<file path="config.mk">
export PLATFORM = asap7
export DESIGN_NAME = andor_share_arb
export DESIGN_NICKNAME = d
export VERILOG_FILES = /design/src/rtl/andor_share_arb.sv
export SDC_FILE = /design/constraint.sdc
export NUM_CORES = 1
export LEC_CHECK = 0
export ABC_CLOCK_PERIOD_IN_PS = 280
export BUFFER_PORTS_ARGS = -buffer_cell BUFx2_ASAP7_75t_R
export CAP_MARGIN = 5
export CORE_MARGIN = 1.2
export CORE_UTILIZATION = 44
export CORNER = BC
export DETAILED_ROUTE_END_ITERATION = 7
export GPL_TIMING_DRIVEN = 1
export PLACE_DENSITY = 0.7
export SYNTH_ARGS = -nofsm -noshare
export SYNTH_HDL_FRONTEND = slang
export SYNTH_SLANG_ARGS = --single-unit
</file>
<file path="constraint.sdc">
# times in ps, capacitances in fF
create_clock -name clk -period 280 [get_ports clk]
set_input_delay 14 -clock clk [delete_from_list [all_inputs] [get_ports clk]]
set_output_delay 14 -clock clk [all_outputs]
set_load 5 [all_outputs]
</file>
<file path="src/rtl/andor_share_arb.sv">
// andor_share_arb: round-robin arbiter time-sharing one bitwise (a & b) | c datapath among NREQ requesters.
// Define ANDOR_SHARE_ARB_STATS_EN to add txn_count, a saturating count of completed transactions.
module andor_share_arb #(
  parameter int NREQ  = 4,
  parameter int WIDTH = 1,
  localparam int IDW  = $clog2(NREQ)
) (
  input  logic                  clk,
  input  logic                  rst,
  input  logic [NREQ-1:0]       req,
  input  logic [NREQ*WIDTH-1:0] a_in,
  input  logic [NREQ*WIDTH-1:0] b_in,
  input  logic [NREQ*WIDTH-1:0] c_in,
  output logic [NREQ-1:0]       gnt,
  output logic                  busy,
  output logic [WIDTH-1:0]      y_out,
  output logic                  y_valid,
  output logic [IDW-1:0]        y_id
`ifdef ANDOR_SHARE_ARB_STATS_EN
  ,
  output logic [15:0]           txn_count
`endif
);

  // state | meaning
  // IDLE  | waiting for any req; arbitrates and latches the winner's operands
  // EVAL  | gnt visible; evaluates the latched operands into y_out
  // HOLD  | y_valid visible; returns to IDLE
  typedef enum logic [1:0] {IDLE, EVAL, HOLD} state_t;

  state_t               state_q, state_d;
  logic [IDW-1:0]       ptr_q, ptr_d;
  logic [NREQ-1:0]      gnt_q, gnt_d;
  logic [WIDTH-1:0]     a_l_q, a_l_d, b_l_q, b_l_d, c_l_q, c_l_d;
  logic [WIDTH-1:0]     y_out_q, y_out_d;
  logic                 y_valid_q, y_valid_d;
  logic [IDW-1:0]       y_id_q, y_id_d;
  logic [IDW-1:0]       win, idx;
  logic                 found;
  logic [WIDTH-1:0]     a_arr [NREQ];
  logic [WIDTH-1:0]     b_arr [NREQ];
  logic [WIDTH-1:0]     c_arr [NREQ];
`ifdef ANDOR_SHARE_ARB_STATS_EN
  logic [15:0]          cnt_q, cnt_d;
`endif

  for (genvar g = 0; g < NREQ; g++) begin : g_unpack
    assign a_arr[g] = a_in[g*WIDTH +: WIDTH];
    assign b_arr[g] = b_in[g*WIDTH +: WIDTH];
    assign c_arr[g] = c_in[g*WIDTH +: WIDTH];
  end

  // Rotating scan starting at ptr; first set bit wins.
  always_comb begin
    win   = '0;
    idx   = '0;
    found = 1'b0;
    for (int i = 0; i < NREQ; i++) begin
      idx = IDW'((int'(ptr_q) + i) % NREQ);
      if (!found && req[idx]) begin
        found = 1'b1;
        win   = idx;
      end
    end
  end

  always_comb begin
    state_d   = state_q;
    ptr_d     = ptr_q;
    gnt_d     = gnt_q;
    a_l_d     = a_l_q;
    b_l_d     = b_l_q;
    c_l_d     = c_l_q;
    y_out_d   = y_out_q;
    y_valid_d = y_valid_q;
    y_id_d    = y_id_q;
    case (state_q)
      IDLE: begin
        if (found) begin
          gnt_d   = NREQ'(1) << win;
          a_l_d   = a_arr[win];
          b_l_d   = b_arr[win];
          c_l_d   = c_arr[win];
          y_id_d  = win;
          ptr_d   = IDW'((int'(win) + 1) % NREQ);
          state_d = EVAL;
        end
      end
      EVAL: begin
        y_out_d   = (a_l_q & b_l_q) | c_l_q;
        y_valid_d = 1'b1;
        gnt_d     = '0;
        state_d   = HOLD;
      end
      HOLD: begin
        y_valid_d = 1'b0;
        state_d   = IDLE;
      end
      default: state_d = IDLE;
    endcase
  end

`ifdef ANDOR_SHARE_ARB_STATS_EN
  always_comb begin
    cnt_d = cnt_q;
    if (state_q == EVAL && cnt_q != 16'hFFFF) cnt_d = cnt_q + 16'd1;
  end
`endif

  always_ff @(posedge clk) begin
    if (rst) begin
      state_q   <= IDLE;
      ptr_q     <= '0;
      gnt_q     <= '0;
      a_l_q     <= '0;
      b_l_q     <= '0;
      c_l_q     <= '0;
      y_out_q   <= '0;
      y_valid_q <= 1'b0;
      y_id_q    <= '0;
`ifdef ANDOR_SHARE_ARB_STATS_EN
      cnt_q     <= '0;
`endif
    end else begin
      state_q   <= state_d;
      ptr_q     <= ptr_d;
      gnt_q     <= gnt_d;
      a_l_q     <= a_l_d;
      b_l_q     <= b_l_d;
      c_l_q     <= c_l_d;
      y_out_q   <= y_out_d;
      y_valid_q <= y_valid_d;
      y_id_q    <= y_id_d;
`ifdef ANDOR_SHARE_ARB_STATS_EN
      cnt_q     <= cnt_d;
`endif
    end
  end

  assign gnt     = gnt_q;
  assign busy    = (state_q != IDLE);
  assign y_out   = y_out_q;
  assign y_valid = y_valid_q;
  assign y_id    = y_id_q;
`ifdef ANDOR_SHARE_ARB_STATS_EN
  assign txn_count = cnt_q;
`endif

endmodule

</file>
==> results_dict.tcl <==
set metrics [dict create \
    io_pins 27 \
    synth.distinct_cells 19 \
    cts_made_buffers 3 \
    slew_at_the_pin_closest_to_its_max_slew_limit_ps 59.62 \
    clock_latency_ps 32 \
    timing.final.crit_period_ps 200.8 \
    cts-root-to-sink-buffers 2 \
    total_core_area_um2 27.15 \
    grt_first_pass_wirelength_um 375 \
    clk_transition_reported_paths_ps 20 \
    floorplan.die.height_um 7.784 \
    grt_pass1_vias 942 \
    starting_density_pct 46.99 \
    ys_async_sr_fraction_pct 0 \
    floorplan.die_area_um2 60.59 \
    cp_slowest_cell "DFFHQNx1_ASAP7_75t_R" \
    slew_headroom_pct 81.37 \
    unrepaired_setup_endpoints_after_global_routing "no" \
    cellPowerDensity_nw_per_um2 15850 \
    synth_fa_ha_area_share_pct 1.029 \
    drt_wl_total_um 219 \
    max_freq_mhz 4980 \
    synth_top_cells_by_area "DFFHQNx1_ASAP7_75t_R (34%), NOR2x1_ASAP7_75t_R (9.6%), INVx1_ASAP7_75t_R (7.2%), OA211x2_ASAP7_75t_R (6.4%), OA21x2_ASAP7_75t_R (5.6%)" \
    synth_compound_area_share_pct 24.57 \
    wl_m4_um 21 \
    seq_area_frac_synth_pct 34.29 \
    gp_congestion 0.4529 \
    placement_rows 19 \
    timing.final.crit_share_pct 71.71 \
    ys_ff_latch 15 \
    grtUsageTotal_pct 4.826 \
    drtAntennaViolNets 0 \
    finalSetupViolCount 0 \
    path_delay_family "compound AO/OA/AOI/OAI gates" \
    fillcell_total 162 \
    crit_path_start_kind "register" \
    ys_warn_count 1 \
    drc_violation_count_after_routing 0 \
    ys_dominant_reg_cell "DFFHQNx1_ASAP7_75t_R" \
    synth_xor_area_share_pct 1.257 \
    finalSetupTns_ps 0 \
    main_combinational_cell_family_by_area_after_synthesis "simple AND/OR/NAND/NOR gates" \
    status "finished, final reports clean" \
    crit_arrival_ps 233 \
    cts.repair_timing.setup_buffer_count 0 \
    cts_tree "built" \
    avgRoutedWirePerCell_um 1.281 \
    ctsRootBufferMaster "BUFx2_ASAP7_75t_R" \
    m2Wirelength_um 85 \
    post_synthesis_instance_total 110 \
    worstSetupEndpointType "register" \
    cts-htree-levels 1 \
    wl_m3_um 99 \
    hpwl_um 174.7 \
    synth.cell_area_um2 12.76 \
    worstPathBufferInverterCount 0 \
    grt_start_max_net_pins 18 \
    final_layout_size_suffix_gt1_share_pct 40.60 \
    post_synth_and_or_nand_nor_area_fraction_pct 25.37 \
    worst-endpoint-required_ps 312 \
    initialDrtViolationCount 38 \
    hold_viol_final 0 \
    synth_nets 128 \
    avgSynthCellArea_um2 0.1160 \
    via_count 957 \
    static-leakage-power_nw 8.577 \
    post_drt_via_cell_ratio 5.596 \
    grt_overflow 0 \
    design.final.nets 152 \
    hold_class "primary input to register" \
    layout.core_utilization_pct 56.44 \
    worstSetupPathType "register to register" \
    diodes 0 \
    die_width_um 7.784 \
    yosysTopAreaCellShare_pct 34.29 \
    critical_path_peak_fanout 17 \
    crit_top_cell "OA211x2_ASAP7_75t_R" \
    syn2layout_area_growth_pct 20.11 \
    slew_viol_final 0 \
    numPortBuffers 26 \
    timing.clock.skew_ps 2.659 \
    cells_along_the_critical_path "OR3x1 -> OA211x2 -> AND2x2 -> OA211x2 -> AO221x1" \
    critical-path-max-stage-delay_ps 55 \
    regToRegSetupSlack_ps 79 \
    drt_first_pass_iters 2 \
    synthDominantAreaCellType "DFFHQNx1_ASAP7_75t_R" \
    worst_ir_drop_vdd_mv 5.490 \
    maxCapViolations 0 \
    numClockSinks 15 \
]
-- routing by layer --
metal | share of wire (%) | track usage, %
M4 | 9.6 | 2.153
M3 | 45 | 9.236
M7 | 0 | 0
M6 | 0 | 0
M2 | 39 | 9.864
M5 | 5.5 | 2.493
-- path summary, 6_finish.rpt --
path,end,from,cells past startpoint
worst min register to register,y_out,c_l_q,2
worst min-delay path,y_id[1],rst,3
worst max-delay path,a_l_q,ptr_q[1],5
worst max register to register,a_l_q,ptr_q[1],5
-- worst min-delay path, delay by kind of cell --
family	cells	cell delay, ps
buffers and inverters	2	30
and+or+nand+nor	1	11
-- synth_stat cells, drive strengths merged, types with 2 or more instances --
| master | n |
|---|---|
| BUF | 8 |
| OA21 | 7 |
| OAI22 | 2 |
| AO21 | 7 |
| AO221 | 4 |
| NAND2 | 7 |
| INV | 21 |
| NOR2 | 14 |
| DFFHQN | 15 |
| AND2 | 7 |
| OR3 | 2 |
| AND3 | 4 |
| OA211 | 7 |
-- registers in the layout (all words and copies together) (netlist names) --
| name | flops |
|---|---|
| a_l_q | 1 |
| b_l_q | 1 |
| c_l_q | 1 |
| gnt | 4 |
| ptr_q | 2 |
| state_q | 2 |
| y_id | 2 |
| y_out | 1 |
| y_valid | 1 |
-- what timing repair did --
action / 4_1_cts / 5_1_grt
resized for setup: 0 / 0
hold endpoints to repair: 3 / 0
hold buffers: 1 / 0
-- cell families (layout without fill, tap and decap cells) --
group | count (synthesis) | count (layout)
xor gates and xnor gates | 1 | 1
DFF | 15 | 15
AOI/OAI and AO/OA | 28 | 28
buffers and inverters | 29 | 52
adders and majority gates | 1 | 1
and+or+nand+nor | 36 | 36
-- area by class of cell --
cell class                      instances  area (um^2)  share of cell area, %
Clock buffer                            4       0.2916                  1.903
Tap cell                               38        1.108                  7.231
Multi-Input combinational cell         66        6.663                  43.48
Sequential cell                        15        4.374                  28.54
Inverter                               21       0.9185                  5.994
Timing Repair Buffer                   27        1.968                  12.84
-- stage by stage --
step | instance area, um^2 | std cells | hold WS [ps] | total power [mW] | setup WS, ps
6_report | 15.32 | 171 | 9.988 | 0.2428 | 79.22
5_1_grt | 15.32 | 171 | 11.14 | 0.2516 | 73.20
4_1_cts | 15.32 | 171 | 10.45 | 0.2439 | 81.04
3_5_place_dp | 14.96 | 166 | 35.43 | 0.2008 | 75.80
3_3_place_gp | 14.96 | 166 | 35.68 | 0.2002 | 79.53
2_1_floorplan | 12.76 | 110 | 32.88 | 0.1943 | 98.11
-- placed cells by master (no fill, tap or decap), drive strengths merged --
| cell | synthesis | final |
|---|---|---|
| NAND3 | 1 | 1 |
| AND3 | 4 | 4 |
| OA21 | 7 | 7 |
| BUF | 8 | 31 |
| MAJ | 1 | 1 |
| NAND2 | 7 | 7 |
| AO221 | 4 | 4 |
| OAI22 | 2 | 2 |
| AOI21 | 1 | 1 |
| AO21 | 7 | 7 |
| AND2 | 7 | 7 |
| XNOR2 | 1 | 1 |
| OR3 | 2 | 2 |
| OA211 | 7 | 7 |
| DFFHQN | 15 | 15 |
| INV | 21 | 21 |
| OR4 | 1 | 1 |
| NOR2 | 14 | 14 |
-- report_power, final --
group          internal, mW  switching [mW]
Clock                0.0191          0.0259
Sequential           0.0972         0.00960
Combinational        0.0434          0.0476
Total                 0.160          0.0831
Power figures use the tool's default switching activity.
